This run uses the IHP SG13G2 PDK with a modified .lib file. The gates' delay, capacitance and power values were changed, so the results differ from those of the original IHP SG13G2. The other PDK files (.lef, .gds, wire RC) are unchanged.

**src/rtl/bus_pkg.sv**
```systemverilog
// Shared types and widths for the core's external memory bus.
package bus_pkg;

    typedef enum logic [1:0] {
        ARB_IDLE  = 2'd0,
        ARB_FETCH = 2'd1,
        ARB_DATA  = 2'd2
    } arb_state_t;

    localparam int BUS_ADDR_W = 32;
    localparam int BUS_DATA_W = 32;
    localparam int BUS_STRB_W = 4;

endpackage

```
**src/rtl/bus_arbiter.sv**
```systemverilog
// Arbitrates the single external bus between instruction fetch and data access,
// one transaction at a time, with a bounded data-priority streak.
module bus_arbiter
    import bus_pkg::*;
#(
    parameter int MAX_DATA_BURST = 2
) (
    input  logic                  clk,
    input  logic                  reset,
    input  logic                  fetch_req,
    input  logic [BUS_ADDR_W-1:0] fetch_addr,
    input  logic                  fetch_flush,
    output logic [BUS_DATA_W-1:0] fetch_data,
    output logic                  fetch_ready,
    input  logic                  mem_req,
    input  logic [BUS_ADDR_W-1:0] mem_addr,
    input  logic                  mem_we,
    input  logic [BUS_DATA_W-1:0] mem_wdata,
    input  logic [BUS_STRB_W-1:0] mem_strb,
    output logic [BUS_DATA_W-1:0] mem_rdata,
    output logic                  mem_ready,
    output logic                  bus_valid,
    output logic [BUS_ADDR_W-1:0] bus_addr,
    output logic [BUS_DATA_W-1:0] bus_wdata,
    output logic                  bus_we,
    output logic [BUS_STRB_W-1:0] bus_strb,
    input  logic                  bus_ready,
    input  logic [BUS_DATA_W-1:0] bus_rdata
);

    localparam int STREAK_W = $clog2(MAX_DATA_BURST + 1);
    localparam logic [STREAK_W-1:0] STREAK_MAX = STREAK_W'(MAX_DATA_BURST);

    arb_state_t            state_reg, state_next;
    logic [STREAK_W-1:0]   streak_reg, streak_next;
    logic                  discard_reg, discard_next;
    logic [BUS_ADDR_W-1:0] bus_addr_reg, bus_addr_next;
    logic [BUS_DATA_W-1:0] bus_wdata_reg, bus_wdata_next;
    logic                  bus_we_reg, bus_we_next;
    logic [BUS_STRB_W-1:0] bus_strb_reg, bus_strb_next;
    logic [BUS_DATA_W-1:0] fetch_data_reg, fetch_data_next;
    logic                  fetch_ready_reg, fetch_ready_next;
    logic [BUS_DATA_W-1:0] mem_rdata_reg, mem_rdata_next;
    logic                  mem_ready_reg, mem_ready_next;

    logic fetch_cand;
    logic data_wins;

    assign fetch_cand = fetch_req && !fetch_flush;
    // Data normally wins; once the streak hits the limit a waiting fetch goes first.
    assign data_wins  = mem_req && !((streak_reg == STREAK_MAX) && fetch_cand);

    always_comb begin
        state_next       = state_reg;
        streak_next      = streak_reg;
        discard_next     = discard_reg;
        bus_addr_next    = bus_addr_reg;
        bus_wdata_next   = bus_wdata_reg;
        bus_we_next      = bus_we_reg;
        bus_strb_next    = bus_strb_reg;
        fetch_data_next  = fetch_data_reg;
        fetch_ready_next = 1'b0;
        mem_rdata_next   = mem_rdata_reg;
        mem_ready_next   = 1'b0;

        case (state_reg)
            ARB_IDLE: begin
                if (data_wins) begin
                    state_next     = ARB_DATA;
                    bus_addr_next  = mem_addr;
                    bus_wdata_next = mem_wdata;
                    bus_we_next    = mem_we;
                    bus_strb_next  = mem_strb;
                    if (streak_reg != STREAK_MAX) begin
                        streak_next = streak_reg + 1'b1;
                    end
                end else if (fetch_cand) begin
                    state_next     = ARB_FETCH;
                    bus_addr_next  = fetch_addr;
                    bus_wdata_next = '0;
                    bus_we_next    = 1'b0;
                    bus_strb_next  = '1;
                    streak_next    = '0;
                end
            end
            ARB_FETCH: begin
                if (bus_ready) begin
                    fetch_data_next  = bus_rdata;
                    fetch_ready_next = !discard_reg && !fetch_flush;
                    discard_next     = 1'b0;
                    state_next       = ARB_IDLE;
                end else if (fetch_flush) begin
                    discard_next = 1'b1;
                end
            end
            ARB_DATA: begin
                if (bus_ready) begin
                    mem_rdata_next = bus_rdata;
                    mem_ready_next = 1'b1;
                    state_next     = ARB_IDLE;
                end
            end
            default: begin
                state_next = ARB_IDLE;
            end
        endcase
    end

    always_ff @(posedge clk) begin
        if (reset) begin
            state_reg       <= ARB_IDLE;
            streak_reg      <= '0;
            discard_reg     <= 1'b0;
            bus_addr_reg    <= '0;
            bus_wdata_reg   <= '0;
            bus_we_reg      <= 1'b0;
            bus_strb_reg    <= '0;
            fetch_data_reg  <= '0;
            fetch_ready_reg <= 1'b0;
            mem_rdata_reg   <= '0;
            mem_ready_reg   <= 1'b0;
        end else begin
            state_reg       <= state_next;
            streak_reg      <= streak_next;
            discard_reg     <= discard_next;
            bus_addr_reg    <= bus_addr_next;
            bus_wdata_reg   <= bus_wdata_next;
            bus_we_reg      <= bus_we_next;
            bus_strb_reg    <= bus_strb_next;
            fetch_data_reg  <= fetch_data_next;
            fetch_ready_reg <= fetch_ready_next;
            mem_rdata_reg   <= mem_rdata_next;
            mem_ready_reg   <= mem_ready_next;
        end
    end

    assign bus_valid   = (state_reg != ARB_IDLE);
    assign bus_addr    = bus_addr_reg;
    assign bus_wdata   = bus_wdata_reg;
    assign bus_we      = bus_we_reg;
    assign bus_strb    = bus_strb_reg;
    assign fetch_data  = fetch_data_reg;
    assign fetch_ready = fetch_ready_reg;
    assign mem_rdata   = mem_rdata_reg;
    assign mem_ready   = mem_ready_reg;

endmodule

```
**config.mk**
```make
export PLATFORM = ihp-sg13g2
export DESIGN_NAME = bus_arbiter
export DESIGN_NICKNAME = d
export VERILOG_FILES = /design/src/rtl/bus_pkg.sv /design/src/rtl/bus_arbiter.sv
export SDC_FILE = /design/constraint.sdc
export NUM_CORES = 1
export LEC_CHECK = 0
export ABC_AREA = 1
export BUFFER_PORTS_ARGS = -buffer_cell sg13g2_buf_4
export CAP_MARGIN = 40
export CORE_MARGIN = 35
export CORE_UTILIZATION = 40
export CTS_CLUSTER_SIZE = 5
export DETAILED_ROUTE_END_ITERATION = 12
export LIB_FILES = /design/modified/sg13g2_stdcell_typ_1p20V_25C.lib
export PLACE_DENSITY = 0.67
export SLEW_MARGIN = 25
export SYNTH_ARGS = -nofsm -noshare
export SYNTH_HDL_FRONTEND = slang
export SYNTH_SLANG_ARGS = --single-unit
```
**constraint.sdc**
```tcl
create_clock -name clk -period 2.5 [get_ports clk]
set_clock_uncertainty 0.2 [all_clocks]
set_input_delay 0.25 -clock clk [delete_from_list [all_inputs] [get_ports clk]]
set_output_delay 0.25 -clock clk [all_outputs]
set_load 0.02 [all_outputs]
```
**ihp-sg13g2_excerpts/config.mk**
```make
# From ihp-sg13g2/config.mk (excerpt)
# A value set with ?= is a default, which the design's own settings replace.
export DONT_USE_CELLS += \
sg13g2_lgcp_1 \
sg13g2_sighold \
sg13g2_slgcp_1 \
sg13g2_dfrbp_2
export IO_PLACER_V ?= Metal2
export IO_PLACER_H ?= Metal3
export MIN_ROUTING_LAYER    ?= Metal2
export MAX_ROUTING_LAYER    ?= Metal5
```
**ihp-sg13g2_excerpts/tech.lef**
```lef
# From ihp-sg13g2/lef/sg13g2_tech.lef (excerpt)
LAYER Metal2
  TYPE ROUTING ;
  DIRECTION VERTICAL ;
  PITCH 0.48 ;
  WIDTH 0.20 ;
END Metal2
LAYER Metal3
  TYPE ROUTING ;
  DIRECTION HORIZONTAL ;
  PITCH 0.42 ;
  WIDTH 0.20 ;
END Metal3
LAYER Metal4
  TYPE ROUTING ;
  DIRECTION VERTICAL ;
  PITCH 0.48 ;
  WIDTH 0.20 ;
END Metal4
LAYER Metal5
  TYPE ROUTING ;
  DIRECTION HORIZONTAL ;
  PITCH 0.42 ;
  WIDTH 0.20 ;
END Metal5
# From ihp-sg13g2/lef/sg13g2_stdcell.lef (excerpt)
SITE CoreSite
  CLASS CORE ;
  SIZE 0.48 BY 3.78 ;
END CoreSite
```
**ihp-sg13g2_excerpts/setRC.tcl**
```tcl
# From ihp-sg13g2/setRC.tcl (excerpt)
# kohm/um and pF/um, for estimates until the routed wires are extracted.
set_layer_rc -layer Metal2 -resistance 2.53519E-03 -capacitance 1.69121E-04
set_layer_rc -layer Metal3 -resistance 1.54329E-03 -capacitance 1.82832E-04
set_layer_rc -layer Metal4 -resistance 6.31424E-04 -capacitance 1.66454E-04
set_layer_rc -layer Metal5 -resistance 6.84051E-04 -capacitance 8.57431E-05
set_wire_rc -signal -resistance 2.07259E-03 -capacitance 1.73072E-04
set_wire_rc -clock -resistance 2.48603E-03 -capacitance 1.44812E-04
```
**ihp-sg13g2_excerpts/modified/cells.lib**
```liberty
/* modified .lib (not the original values) */
/* Excerpt of the modified library that the flow read. It holds, for a selection of cell families,
   the type with the most instances after synthesis (run 1). Some cells of the worst setup path
   after layout (run 1) are included. Some of that path's arcs have their delay table, with only the
   index points near the path's slews and loads. The other tables are samples, cut to their first
   index points. Other cells, attributes and tables are omitted. */
/* /design/modified/sg13g2_stdcell_typ_1p20V_25C.lib (modified) */
library (sg13g2_stdcell_typ_1p20V_25C) {
  delay_model : table_lookup;
  capacitive_load_unit (1,pf);
  leakage_power_unit : "1pW";
  time_unit : "1ns";
  voltage_unit : "1V";
  nom_voltage : 1.2;
  power_lut_template (POWER_7x7ds1) {
    variable_1 : input_transition_time;
    variable_2 : total_output_net_capacitance;
  }
  lu_table_template (TIMING_DELAY_7x7ds1) {
    variable_1 : input_net_transition;
    variable_2 : total_output_net_capacitance;
  }
  power_lut_template (passive_POWER_7x1ds1) {
    variable_1 : input_transition_time;
  }
  cell (sg13g2_a21oi_2) {
    area : 14.5152;
    cell_leakage_power : 437.287;
    pin (Y) {
      direction : "output";
      function : "!((A1*A2)+B1)";
      timing () {
        related_pin : "A1";
        timing_sense : negative_unate;
        timing_type : combinational;
        cell_rise (TIMING_DELAY_7x7ds1) {
          index_1 ("0.0186, 0.0966, 0.174");
          index_2 ("0.001, 0.0468, 0.078");
          values ( \
            "0.0443968, 0.185661, 0.279762", \
            "0.0699898, 0.219329, 0.313908", \
            "0.0834492, 0.247542, 0.343311" \
          );
        }
      }
      internal_power () {
        related_pin : "B1";
        rise_power (POWER_7x7ds1) {
          index_1 ("0.0186, 0.0966");
          index_2 ("0.001, 0.0468");
          values ( \
            "0.00345204, 0.0042462", \
            "0.00344137, 0.0039027" \
          );
        }
      }
    }
    pin (A1) {
      direction : "input";
      capacitance : 0.00662687;
    }
    pin (A2) {
      direction : "input";
      capacitance : 0.00693152;
    }
    pin (B1) {
      direction : "input";
      capacitance : 0.00642973;
    }
  }
  cell (sg13g2_and3_1) {
    area : 12.7008;
    cell_leakage_power : 186.261;
    pin (X) {
      direction : "output";
      function : "(A*B*C)";
      timing () {
        related_pin : "A";
        timing_sense : positive_unate;
        timing_type : combinational;
        cell_rise (TIMING_DELAY_7x7ds1) {
          index_1 ("0.0186, 0.0966, 0.174");
          index_2 ("0.001, 0.0234");
          values ( \
            "0.0890014, 0.163853", \
            "0.120483, 0.19584", \
            "0.143401, 0.220277" \
          );
        }
      }
    }
    pin (A) {
      direction : "input";
      capacitance : 0.00273858;
    }
    pin (B) {
      direction : "input";
      capacitance : 0.00271556;
    }
    pin (C) {
      direction : "input";
      capacitance : 0.00272428;
    }
  }
  cell (sg13g2_buf_1) {
    area : 7.2576;
    cell_leakage_power : 248.213;
    pin (X) {
      direction : "output";
      function : "A";
      timing () {
        related_pin : "A";
        timing_sense : positive_unate;
        timing_type : combinational;
        cell_fall (TIMING_DELAY_7x7ds1) {
          index_1 ("0.0966, 0.174");
          index_2 ("0.0234, 0.039, 0.0648");
          values ( \
            "0.149243, 0.185939, 0.246251", \
            "0.171637, 0.208448, 0.268921" \
          );
        }
      }
    }
    pin (A) {
      direction : "input";
      capacitance : 0.00332718;
    }
  }
  cell (sg13g2_dfrbpq_1) {
    area : 48.9888;
    cell_leakage_power : 1005.72;
    pin (Q) {
      direction : "output";
      function : "IQ";
      timing () {
        related_pin : "CLK";
        timing_sense : non_unate;
        timing_type : rising_edge;
        cell_rise (TIMING_DELAY_7x7ds1) {
          index_1 ("0.0186, 0.0966, 0.174");
          index_2 ("0.001, 0.0234");
          values ( \
            "0.203206, 0.288023", \
            "0.252048, 0.337613", \
            "0.285418, 0.370825" \
          );
        }
      }
    }
    pin (CLK) {
      direction : "input";
      capacitance : 0.00401604;
      internal_power () {
        rise_power (passive_POWER_7x1ds1) {
          index_1 ("0.0186, 0.0966");
          values ( \
            "0.00706995, 0.00682272" \
          );
        }
      }
    }
    pin (D) {
      direction : "input";
      capacitance : 0.00205845;
    }
    pin (RESET_B) {
      direction : "input";
      capacitance : 0.00737566;
    }
    ff (IQ,IQN) {
      clear : "RESET_B'";
      clocked_on : "CLK";
      next_state : "D";
    }
  }
  cell (sg13g2_dlygate4sd3_1) {
    area : 16.3296;
    pin (X) {
      direction : "output";
      function : "A";
      timing () {
        related_pin : "A";
        timing_sense : positive_unate;
        timing_type : combinational;
        cell_fall (TIMING_DELAY_7x7ds1) {
          index_1 ("0.0186, 0.0966, 0.174");
          index_2 ("0.001, 0.0234");
          values ( \
            "0.376877, 0.458905", \
            "0.422179, 0.504182", \
            "0.460129, 0.542198" \
          );
        }
      }
    }
    pin (A) {
      direction : "input";
      capacitance : 0.00220757;
    }
  }
  cell (sg13g2_inv_1) {
    area : 5.4432;
    cell_leakage_power : 73.7137;
    pin (Y) {
      direction : "output";
      function : "!(A)";
      timing () {
        related_pin : "A";
        timing_sense : negative_unate;
        timing_type : combinational;
        cell_rise (TIMING_DELAY_7x7ds1) {
          index_1 ("0.0186, 0.0966, 0.174");
          index_2 ("0.001, 0.0234, 0.039");
          values ( \
            "0.0242663, 0.100178, 0.151202", \
            "0.0470034, 0.150307, 0.203364", \
            "0.058362, 0.190015, 0.24926" \
          );
        }
      }
    }
    pin (A) {
      direction : "input";
      capacitance : 0.00329757;
    }
  }
  cell (sg13g2_nand2_1) {
    area : 7.2576;
    cell_leakage_power : 108.057;
    pin (Y) {
      direction : "output";
      function : "!(A*B)";
      timing () {
        related_pin : "A";
        timing_sense : negative_unate;
        timing_type : combinational;
        cell_fall (TIMING_DELAY_7x7ds1) {
          index_1 ("0.0186, 0.0966, 0.174");
          index_2 ("0.001, 0.0234, 0.039");
          values ( \
            "0.041003, 0.168833, 0.255521", \
            "0.0719864, 0.225215, 0.313041", \
            "0.0894509, 0.273629, 0.367458" \
          );
        }
      }
    }
    pin (A) {
      direction : "input";
      capacitance : 0.00334768;
    }
    pin (B) {
      direction : "input";
      capacitance : 0.00345462;
    }
  }
  cell (sg13g2_nor2_1) {
    area : 7.2576;
    cell_leakage_power : 103.654;
    pin (Y) {
      direction : "output";
      function : "!(A+B)";
      internal_power () {
        related_pin : "B";
        rise_power (POWER_7x7ds1) {
          index_1 ("0.0186, 0.0966, 0.174");
          index_2 ("0.001, 0.0234, 0.039");
          values ( \
            "0.00167468, 0.00198792, 0.0019898", \
            "0.00161214, 0.00179802, 0.00182465", \
            "0.00172767, 0.00178143, 0.00179571" \
          );
        }
      }
    }
    pin (A) {
      direction : "input";
      capacitance : 0.00304068;
    }
    pin (B) {
      direction : "input";
      capacitance : 0.00291906;
    }
  }
  cell (sg13g2_nor3_1) {
    area : 9.072;
    pin (Y) {
      direction : "output";
      function : "!(A+B+C)";
      timing () {
        related_pin : "B";
        timing_sense : negative_unate;
        timing_type : combinational;
        cell_rise (TIMING_DELAY_7x7ds1) {
          index_1 ("0.0186, 0.0966, 0.174");
          index_2 ("0.001, 0.0234");
          values ( \
            "0.0691889, 0.26206", \
            "0.0935884, 0.289927", \
            "0.10905, 0.315379" \
          );
        }
      }
    }
    pin (A) {
      direction : "input";
      capacitance : 0.00301098;
    }
    pin (B) {
      direction : "input";
      capacitance : 0.00302226;
    }
    pin (C) {
      direction : "input";
      capacitance : 0.00289876;
    }
  }
  cell (sg13g2_tiehi) {
    area : 7.2576;
    cell_leakage_power : 143.423;
    pin (L_HI) {
      direction : "output";
      function : "1";
    }
  }
}
```
# results with the modified .lib
# [Use of the excerpt's cells after synthesis (run 1)]
[synth_cells_by_type] cell_type="nor2_1" count=165 area_um2=1197.5
[synth_cells_by_type] cell_type="dfrbpq_1" count=140 area_um2=6858.4
[synth_cells_by_type] cell_type="nor3_1" count=133 area_um2=1206.6
[synth_cells_by_type] cell_type="inv_1" count=73 area_um2=397.4
[synth_cells_by_type] cell_type="buf_1" count=34 area_um2=246.8
[synth_cells_by_type] cell_type="a21oi_2" count=28 area_um2=406.4
[synth_cells_by_type] cell_type="nand2_1" count=3 area_um2=21.8
[synth_cells_by_type] cell_type="and3_1" count=1 area_um2=12.7
[synth_cells_by_type] cell_type="tiehi" count=1 area_um2=7.3
[synth_cells_by_type] cell_type="types not in the excerpt (13)" count=190 area_um2=1954.1
[synth_cells_by_type] cell_type="total" count=768 area_um2=12308.9

# [Worst setup path after layout (run 1), arc by arc]
# Extracted parasitics: loads include the wires, and delays are computed at the effective capacitance, not at the whole load.
[layout_launch] kind="input -> register" port_arrival_ns=0.2500
[layout_arcs] cell_type="dlygate4sd3_1" pins="A to X" edges="fall to fall" wire_delay_in_ns=0.0002 input_slew_ns=0.0004 load_pF=0.0148 arc_delay_ns=0.4167
[layout_arcs] cell_type="buf_4" pins="A to X" edges="fall to fall" wire_delay_in_ns=0.0004 input_slew_ns=0.0773 load_pF=0.0134 arc_delay_ns=0.1042
[layout_arcs] cell_type="inv_1" pins="A to Y" edges="fall to rise" wire_delay_in_ns=0.0001 input_slew_ns=0.0282 load_pF=0.0101 arc_delay_ns=0.0591
[layout_arcs] cell_type="nand2_1" pins="A to Y" edges="rise to fall" wire_delay_in_ns=0.0001 input_slew_ns=0.0575 load_pF=0.0037 arc_delay_ns=0.0736
[layout_arcs] cell_type="nor2_1" pins="A to Y" edges="fall to rise" wire_delay_in_ns=0.0000 input_slew_ns=0.0539 load_pF=0.0324 arc_delay_ns=0.2315
[layout_arcs] cell_type="nor2b_2" pins="A to Y" edges="rise to fall" wire_delay_in_ns=0.0002 input_slew_ns=0.2687 load_pF=0.0491 arc_delay_ns=0.1866
[layout_arcs] cell_type="buf_1" pins="A to X" edges="fall to fall" wire_delay_in_ns=0.0005 input_slew_ns=0.1304 load_pF=0.0462 arc_delay_ns=0.2114
[layout_arcs] cell_type="buf_1" pins="A to X" edges="fall to fall" wire_delay_in_ns=0.0010 input_slew_ns=0.1555 load_pF=0.0371 arc_delay_ns=0.1983
[layout_arcs] cell_type="nor3_1" pins="B to Y" edges="fall to rise" wire_delay_in_ns=0.0005 input_slew_ns=0.1268 load_pF=0.0067 arc_delay_ns=0.1508
[layout_arcs] cell_type="nor3_1" pins="C to Y" edges="rise to fall" wire_delay_in_ns=0.0001 input_slew_ns=0.1279 load_pF=0.0088 arc_delay_ns=0.0781
[layout_arcs] cell_type="dlygate4sd3_1" pins="A to X" edges="fall to fall" wire_delay_in_ns=0.0001 input_slew_ns=0.0746 load_pF=0.0062 arc_delay_ns=0.4285
[layout_arcs] cell_type="nor2b_1" pins="A to Y" edges="fall to rise" wire_delay_in_ns=0.0001 input_slew_ns=0.0480 load_pF=0.0034 arc_delay_ns=0.0571
[layout_path_end] t_arrival_ns=2.4492 required_ns=2.6046 setup_slack_ns=0.1555

# results with the modified .lib
==> results of run 1 <==
[layer usage]
layer   vias to the layer above  part of all wire  global-route usage
Metal1                     3713                 -                   -
Metal2                     3203              0.51               0.205
Metal5                        -                 0                   0
Metal4                        0             0.031             0.00428
Metal3                      144              0.46               0.142
[Yosys cell counts (all sizes together)]
cell / instances
nand2: 3
nor2: 178
tiehi: 1
a22oi: 1
inv: 79
nand3: 2
and3: 1
buf: 58
a21oi: 41
dfrbpq: 140
nor4: 33
nor2b: 98
nor3: 133
[kinds of logic (layout without fill, tap and decap cells)]
group,Yosys count,in the layout
AO/OA/AOI/OAI,42,42
other,1,140
AND/OR/NAND/NOR,448,448
buffers and inverters,137,641
flip-flops,140,140
[cell usage in the layout (no fill, tap or decap), drive strengths merged]
cell type    Yosys  layout
nor2           178     178
tiehi            1     140
nor4            33      33
nand3            2       2
a22oi            1       1
buf             58     418
nor2b           98      98
nor3           133     133
inv             79      79
a21oi           41      41
and3             1       1
dlygate4sd3      0     144
nand2            3       3
dfrbpq         140     140
[power by group]
group | switching, W | internal [W]
clock network | 0.00108 | 0.00157
logic | 0.000462 | 0.000418
registers | 0.0000574 | 0.00205
[worst reg2reg max path: cells and delay by family (launching register included)]
family                 cells  stage delay, ps
DFF                        1             270
and+or+nand+nor            6             820
buffers and inverters      4             900
[what timing repair did]
action                                  in CTS  in global routing
endpoints found under the setup margin       0                  1
resized for setup                            0                  1
hold buffers                               144                  0
hold endpoints to repair                   138                  0
[stage by stage]
step	instance area, µm²	utilization	power (W)	worst slack, ps	instances
after detailed placement	17300	0.581	0.00283	521	1206
after floorplan	13300	-	0.00247	1050	907
final	21300	0.714	0.00563	155	1411
after global placement	17300	0.581	0.00282	568	1206
after global routing	21300	0.714	0.00587	5.69	1411
after CTS	21300	0.714	0.00566	184	1411
[area by class of cell]
| type | instances | area [µm²] | area share |
|---|---|---|---|
| tie cells | 140 | 1020 | 0.0478 |
| flip-flops and latches | 140 | 6860 | 0.322 |
| repair buffers | 501 | 6940 | 0.326 |
| multi-input cells | 490 | 4390 | 0.206 |
| inverters | 79 | 459 | 0.0216 |
| clock buffers | 61 | 1610 | 0.0758 |
[final timing paths]
path | endpoint | slack, ps | cells after the start
hold / removal | state_reg[0]$_SDFFE_PP0P_ | 30 | 5
setup / recovery | bus_addr[18]$_SDFFE_PP0P_ | 160 | 12
hold reg to reg | discard_reg$_SDFFE_PP0P_ | 160 | 2
setup reg to reg | bus_addr[18]$_SDFFE_PP0P_ | 170 | 10
==> impl_metrics.toml, run 1 <==
[logic_synthesis]
synthCells = 768
synth-compound-area-share = 0.0435
synthDominantCellAreaShare = 0.557
largest_family_of_logic_cells_by_synthesized_area = "simple AND/OR/NAND/NOR gates"
synth_top_area_cell = "dfrbpq_1"
synth_xor_area_frac = 0
fraction_of_the_mapped_netlist_area_in_simple_logic_gates = 0.313
yosys-mux-area-fraction = 0
synth_seq_cells = 140
yosys.cell_types.count = 22
synth.avg_cell_area_um2 = 16.0
ys_seq_area_frac = 0.557
ys_warn_count = 1
netlist_area_um2 = 12300
netlist_top_cells_area = "dfrbpq_1 56%, nor3_1 9.8%, nor2_1 9.7%"

[sta]
fin_hold_ws_ps = 30.2
final-max-slew-violation-count = 0
fmaxAchievable_mhz = 427
final_min_period_over_clock_period = 0.938
grt_setup_unrepaired = "no"
setup_viol = 0
fin_setup_tns_ps = 0
fanout_violations = 1
max-slew-margin-rel = 0.863
final_hold_violating_endpoints = 0
timing_worst_slew_pin_value_ps = 344
fin_crit_ps = 2340

[setup_path]
worst_setup_path_start_kind = "primary input"
crit_buf_inv = 6
cp_data_required_time_ps = 2600
worst_setup_path_end_kind = "register"
crit_path_max_fanout = 8
path_cells = "dlygate4sd3_1 -> buf_4 -> inv_1 -> nand2_1 -> nor2_1 -> nor2b_2 -> buf_1 -> buf_1 -> nor3_1 -> nor3_1 -> dlygate4sd3_1 -> nor2b_1"
cpMaxStageDelayCell = "dlygate4sd3_1"
rr_startpoint = "streak_reg[0]$_SDFFE_PP0P_"
cp_slowest_stage_delay_ps = 430
cp_data_arrival_time_ps = 2450
path_class = "primary input to register"
critical_path_source = "fetch_flush"
critical_path.top_delay_family = "buffers and inverters"

[clock_network]
cts.path.max_buffers = 3
root_buffer = "buf_8"
numClockSinks = 140
tritoncts = "done"
cts_made_buffers = 49
post_cts.repair.setup_buffers = 0
clk_pin_slew_ps = 30
insertion_delay_ps = 460
htree_num_levels = 5

[die]
core_area_um2 = 29800
fp.dieH_um = 245
initial_core_util = 0.413
die-area_um2 = 60200
io-pin-count = 275
well_tap_count = 0
placementRows = 45
die_w_um = 245

[drt]
detail_route.iter0.violations = 334
finalWirelength_mm = 39.5
viasPerCell = 5.00
wire_per_inst_um = 28.0
drt_pre_antenna_iters = 4
vias = 7060
route.detailed.drc = 0
ant_nets = 0
wirelength_metal2_mm = 20.1
metal4RoutedLength_mm = 1.24
metal3_length_mm = 18.2

[layout]
filler_cell_count = 1367
post_layout_nets = 1540
area_growth_syn_to_layout_pct = 72.8
antenna-diode-count = 0
drive_gt1_frac = 0.274

[power]
standby_leakage_power_nw = 1680
powerDensity_nw_per_um2 = 265
vdd_ir_drop_max_mv = 4.84

[global_route]
grt_start_max_net_pins = 17
first_pass_grt_wire_length_mm = 58.4
grt_antenna_before_repair = 0
grt_usage = 0.0861
grt_pass1_vias = 7565
global_route.overflow_total = 0

[placed_design]
dp_hpwl_mm = 30.7
io_buffer_count = 274
gp_routability_congestion = 0.589

[run_status]
run_status = "finished, violations left"
failed_checks = "fanout limit"

[min_path]
min_path_type = "primary input to register"
min-delay-start = "fetch_req"

[run]
cap_violations = 0
Note: power is estimated with default switching activity, not from simulation.
==> run 2, diff against run 1 <==
- CORE_ASPECT_RATIO: not set -> 0.5
- CORE_UTILIZATION: 40 -> 25
- PLACE_DENSITY: 0.67 -> not set
# results with the modified .lib
==> run 2 against run 1 <==
- the flow still finishes with violations (fanout limit)
- setup slack gained 83 ps
- cell area grew 0.44%
- wire length grew 4.5%
- final cell count shrank 2.9%
- sequential power is essentially flat
- register-to-register slack gained 100 ps
- power grew 16%
- core utilization shrank 26 points
- clock power grew 37%
- critical endpoint is now bus_addr[8]$_SDFFE_PP0P_
==> impl_metrics.toml, run 2 (synthesis gave the netlist of run 1 again) <==
[run_status]
run_status = "finished, violations left"
failed_checks = "fanout limit"

[sta]
fanout_violations = 1
setup_viol = 0
max-slew-margin-rel = 0.883
final_min_period_over_clock_period = 0.904
timing_worst_slew_pin_value_ps = 295
fin_setup_tns_ps = 0
timing.final.ws_setup_ps = 239
final_hold_violating_endpoints = 0
grt_setup_unrepaired = "no"
final-max-slew-violation-count = 0
fin_crit_ps = 2260
fmaxAchievable_mhz = 442
fin_hold_ws_ps = 25.6

[drt]
wire_per_inst_um = 30.2
drt_pre_antenna_iters = 5
wirelength_metal2_mm = 28.6
metal4RoutedLength_mm = 2.52
ant_nets = 0
detail_route.iter0.violations = 436
route.detailed.drc = 0
viasPerCell = 5.28
vias = 7236
finalWirelength_mm = 41.3
metal3_length_mm = 10.2

[clock_network]
tritoncts = "done"
post_cts.repair.setup_buffers = 0
insertion_delay_ps = 350
numClockSinks = 140
cts.path.max_buffers = 3
cts_made_buffers = 49
clk_pin_slew_ps = 20
root_buffer = "buf_16"
htree_num_levels = 5

[global_route]
grt.metal4_usage = 0.00671
use_metal2 = 0.191
grt_usage = 0.0599
most_used_layer_global_route = "Metal2"
grt_antenna_before_repair = 0
global_route.overflow_total = 0
grt_pass1_vias = 7382
first_pass_grt_wire_length_mm = 58.7
globalRoutemetal3Util = 0.0574
grt_start_max_net_pins = 17

[setup_path]
worst_setup_path_start_kind = "primary input"
critical_path_source = "fetch_flush"
cp_data_required_time_ps = 2500
worst_setup_path_end_kind = "register"
cp_data_arrival_time_ps = 2260
crit_path_max_fanout = 8
rr_startpoint = "state_reg[1]$_SDFFE_PP0P_"
path_class = "primary input to register"
setup.reg_to_reg.worst_slack_ps = 270

[min_path]
min-delay-start = "fetch_addr[24]"
min_path_type = "primary input to register"

[run]
cap_violations = 0

[power]
standby_leakage_power_nw = 4410
vdd_ir_drop_max_mv = 5.00
powerDensity_nw_per_um2 = 307

[die]
well_tap_count = 0
die_w_um = 384
core_area_um2 = 47400
io-pin-count = 275
initial_core_util = 0.260
placementRows = 40
fp.dieH_um = 227
die-area_um2 = 87100

[placed_design]
dpl_worst_slack_ps = 594
gp_routability_congestion = 0.453
dp_hpwl_mm = 33.5
io_buffer_count = 274

[layout]
filler_cell_count = 2697
layout.core_utilization = 0.451
final_cell_mix = "275 x buf_4, 165 x nor2_1, 140 x dfrbpq_1, 140 x tiehi, 133 x nor3_1"
antenna-diode-count = 0
drive_gt1_frac = 0.280
post_layout_nets = 1499
layout.cells.most_common = "buf_4"
area_growth_syn_to_layout_pct = 73.6
-- run 2: cell count changes in the layout (fill, tap and decap cells not counted) --
cell,previous run,this run
buf_8,33,0
buf_1,79,77
buf_2,16,12
buf_16,16,49
buf_4,274,275
dlygate4sd3_1,144,108
-- run 2: where the power goes --
group          total [W]  switching [W]  internal (W)
clock            0.00362        0.00133       0.00229
combinational   0.000819       0.000457      0.000362
sequential       0.00211      0.0000578       0.00205
-- run 2: metal layers --
| metal | up-vias | part of all wire |
|---|---|---|
| Metal4 | 4 | 0.061 |
| Metal1 | 3645 | - |
| Metal3 | 246 | 0.25 |
| Metal2 | 3341 | 0.69 |
| Metal5 | - | 0.00031 |
-- run 2: final timing paths --
kind                               endpoint  cells after the start
setup / recovery   bus_addr[8]$_SDFFE_PP0P_                     12
hold / removal    bus_addr[24]$_SDFFE_PP0P_                      5
setup reg to reg   bus_addr[8]$_SDFFE_PP0P_                     10
hold reg to reg      fetch_ready$_SDFF_PP0_                      1
-- run 2: per-stage QoR --
step | cells | total power, W | instance area [µm²]
3_5_place_dp | 1201 | 0.00283 | 17300
2_1_floorplan | 907 | 0.00247 | 13300
3_3_place_gp | 1201 | 0.00282 | 17300
4_1_cts | 1370 | 0.00658 | 21400
5_1_grt | 1370 | 0.00678 | 21400
6_report | 1370 | 0.00655 | 21400
-- run 2: worst max-delay path, stage by stage --
cell and delay [ps]:
dlygate4sd3_1 390, buf_4 90, inv_1 60, a21oi_1 80
nor2_2 120, buf_1 230, buf_1 220, buf_1 210
nor2b_1 60, nor3_1 100, dlygate4sd3_1 410, nor2b_1 30
-- run 2: cell type report --
cell class	count	area (µm²)	share of cell area
Multi-Input combinational cell	490	4390	0.205
Clock buffer	61	2330	0.109
Sequential cell	140	6860	0.321
Inverter	79	459	0.0215
Tie cell	140	1020	0.0476
Timing Repair Buffer	460	6310	0.296
-- run 2: repair_timing --
| item | in CTS | in global routing |
|---|---|---|
| hold endpoints to repair | 132 | 0 |
| hold buffers | 108 | 0 |
| resized for setup | 0 | 0 |
==> run 3, diff against run 2 <==
- ABC_CLOCK_PERIOD_IN_PS: not set -> 2500
- CTS_CLUSTER_SIZE: 5 -> not set
- RECOVER_POWER: not set -> 50
# results with the modified .lib
==> run 3 against run 2 <==
- the run still ends with fanout limit unresolved
- global-route usage unchanged
- largest power group unchanged
- critical path type unchanged
- clock-buffer cell count unchanged
- core utilization down 2.1 points
==> impl_metrics.toml, run 3 (synthesis gave the netlist of run 1 again) <==
[clock_network]
cts_hold_buffers = 108
tritoncts = "done"
clk_pin_slew_ps = 20
insertion_delay_ps = 340
cts.path.max_buffers = 3
root_buffer = "buf_16"
htree_num_levels = 5
numClockSinks = 140
cts_made_buffers = 49
post_cts.repair.setup_buffers = 0
post_cts_resize_count = 0

[placed_design]
dp_hpwl_mm = 33.5
gp_routability_congestion = 0.453
io_buffer_count = 274

[drt]
drt_pre_antenna_iters = 4
vias = 7197
wire_per_inst_um = 30.3
viasPerCell = 5.25
detail_route.iter0.violations = 460
finalWirelength_mm = 41.4
ant_nets = 0
route.detailed.drc = 0

[layout]
layout.core_utilization = 0.430
layout.cells.most_common = "buf_1"
area_growth_syn_to_layout_pct = 65.6
final_cell_mix = "212 x buf_1, 165 x nor2_1, 140 x dfrbpq_1, 140 x tiehi, 140 x buf_4"
post_layout_nets = 1499
antenna-diode-count = 0
drive_gt1_frac = 0.181

[setup_path]
cp_slowest_stage_delay_ps = 410
crit_path_max_fanout = 8
cp_data_arrival_time_ps = 2250
worst_setup_path_start_kind = "primary input"
crit_buf_inv = 7
cp_data_required_time_ps = 2500
cpMaxStageDelayCell = "dlygate4sd3_1"
setup.reg_to_reg.worst_slack_ps = 280
path_cells = "dlygate4sd3_1 -> buf_4 -> inv_1 -> a21oi_1 -> nor2_2 -> buf_1 -> buf_1 -> buf_1 -> nor2b_1 -> nor3_1 -> dlygate4sd3_1 -> nor2b_1"
cp_common_cell = "buf_1"
path_class = "primary input to register"
worst_setup_path_end_kind = "register"
critical_path.top_delay_family = "buffers and inverters"

[global_route]
grt_usage = 0.0599
global_route.overflow_total = 0
grt_pass1_vias = 7382
grt_start_max_net_pins = 17
first_pass_grt_wire_length_mm = 58.7
grt_antenna_before_repair = 0

[sta]
fin_setup_tns_ps = 0
setup_viol = 0
fin_crit_ps = 2250
final_min_period_over_clock_period = 0.900
timing_worst_slew_pin_value_ps = 267
fmaxAchievable_mhz = 444
final_hold_violating_endpoints = 0
grt_setup_unrepaired = "no"
final-max-slew-violation-count = 0
fanout_violations = 1
max-slew-margin-rel = 0.893
fin_hold_ws_ps = 23.1

[die]
io-pin-count = 275
well_tap_count = 0
die_w_um = 384
placementRows = 40
core_area_um2 = 47400
initial_core_util = 0.260
die-area_um2 = 87100
fp.dieH_um = 227

[run_status]
failed_checks = "fanout limit"
run_status = "finished, violations left"

[run]
cap_violations = 0

[power]
vdd_ir_drop_max_mv = 3.62
standby_leakage_power_nw = 4480
powerDensity_nw_per_um2 = 318

[min_path]
min_path_type = "primary input to register"
==> run 3: cell count changes in the layout (fill, tap and decap cells not counted) <==
cell and delta:
inv_1 +1, buf_4 -135, inv_4 -1, buf_1 +135
==> run 3: final timing paths <==
check                                               start                        end  cells past startpoint
worst min register to register   discard_reg$_SDFFE_PP0P_     fetch_ready$_SDFF_PP0_                      1
worst max-delay path                          fetch_flush   bus_addr[8]$_SDFFE_PP0P_                     12
worst max register to register  state_reg[1]$_SDFFE_PP0P_   bus_addr[8]$_SDFFE_PP0P_                     10
worst min-delay path                       fetch_addr[24]  bus_addr[24]$_SDFFE_PP0P_                      5
==> run 3: per-layer routing <==
layer   vias up  GRT usage  routed length (µm)
Metal1     3639          -                   -
Metal2     3325      0.191               28800
Metal3      229     0.0574               10200
Metal4        4    0.00671                2400
Metal5        -          0                  28
==> run 3: cell type report <==
type,count,area (µm²)
fill,2785,27000
sequential,140,6860
timing repair buffer,460,5330
multi-input combinational,490,4390
clock buffer,61,2330
tie,140,1020
inverter,79,454
==> run 3: metrics by stage <==
step	setup slack [ps]	total power [W]	cells	instance area (µm²)
floorplan	1050	0.00247	907	13300
global placement	621	0.00282	1201	17300
detailed placement	594	0.00283	1201	17300
CTS	289	0.00658	1370	21400
global route	103	0.00671	1370	20400
finish	250	0.00648	1370	20400
==> run 3: power breakdown <==
group / internal, W / switching (W)
registers: 0.00205 / 0.0000479
clock network: 0.00229 / 0.00133
logic: 0.000301 / 0.000456
total: 0.00464 / 0.00183
==> run 3: tightest hold or removal path: cells and delay by family <==
kind | cells | cell delay [ps]
buf+inv | 2 | 100
simple gates | 3 | 180
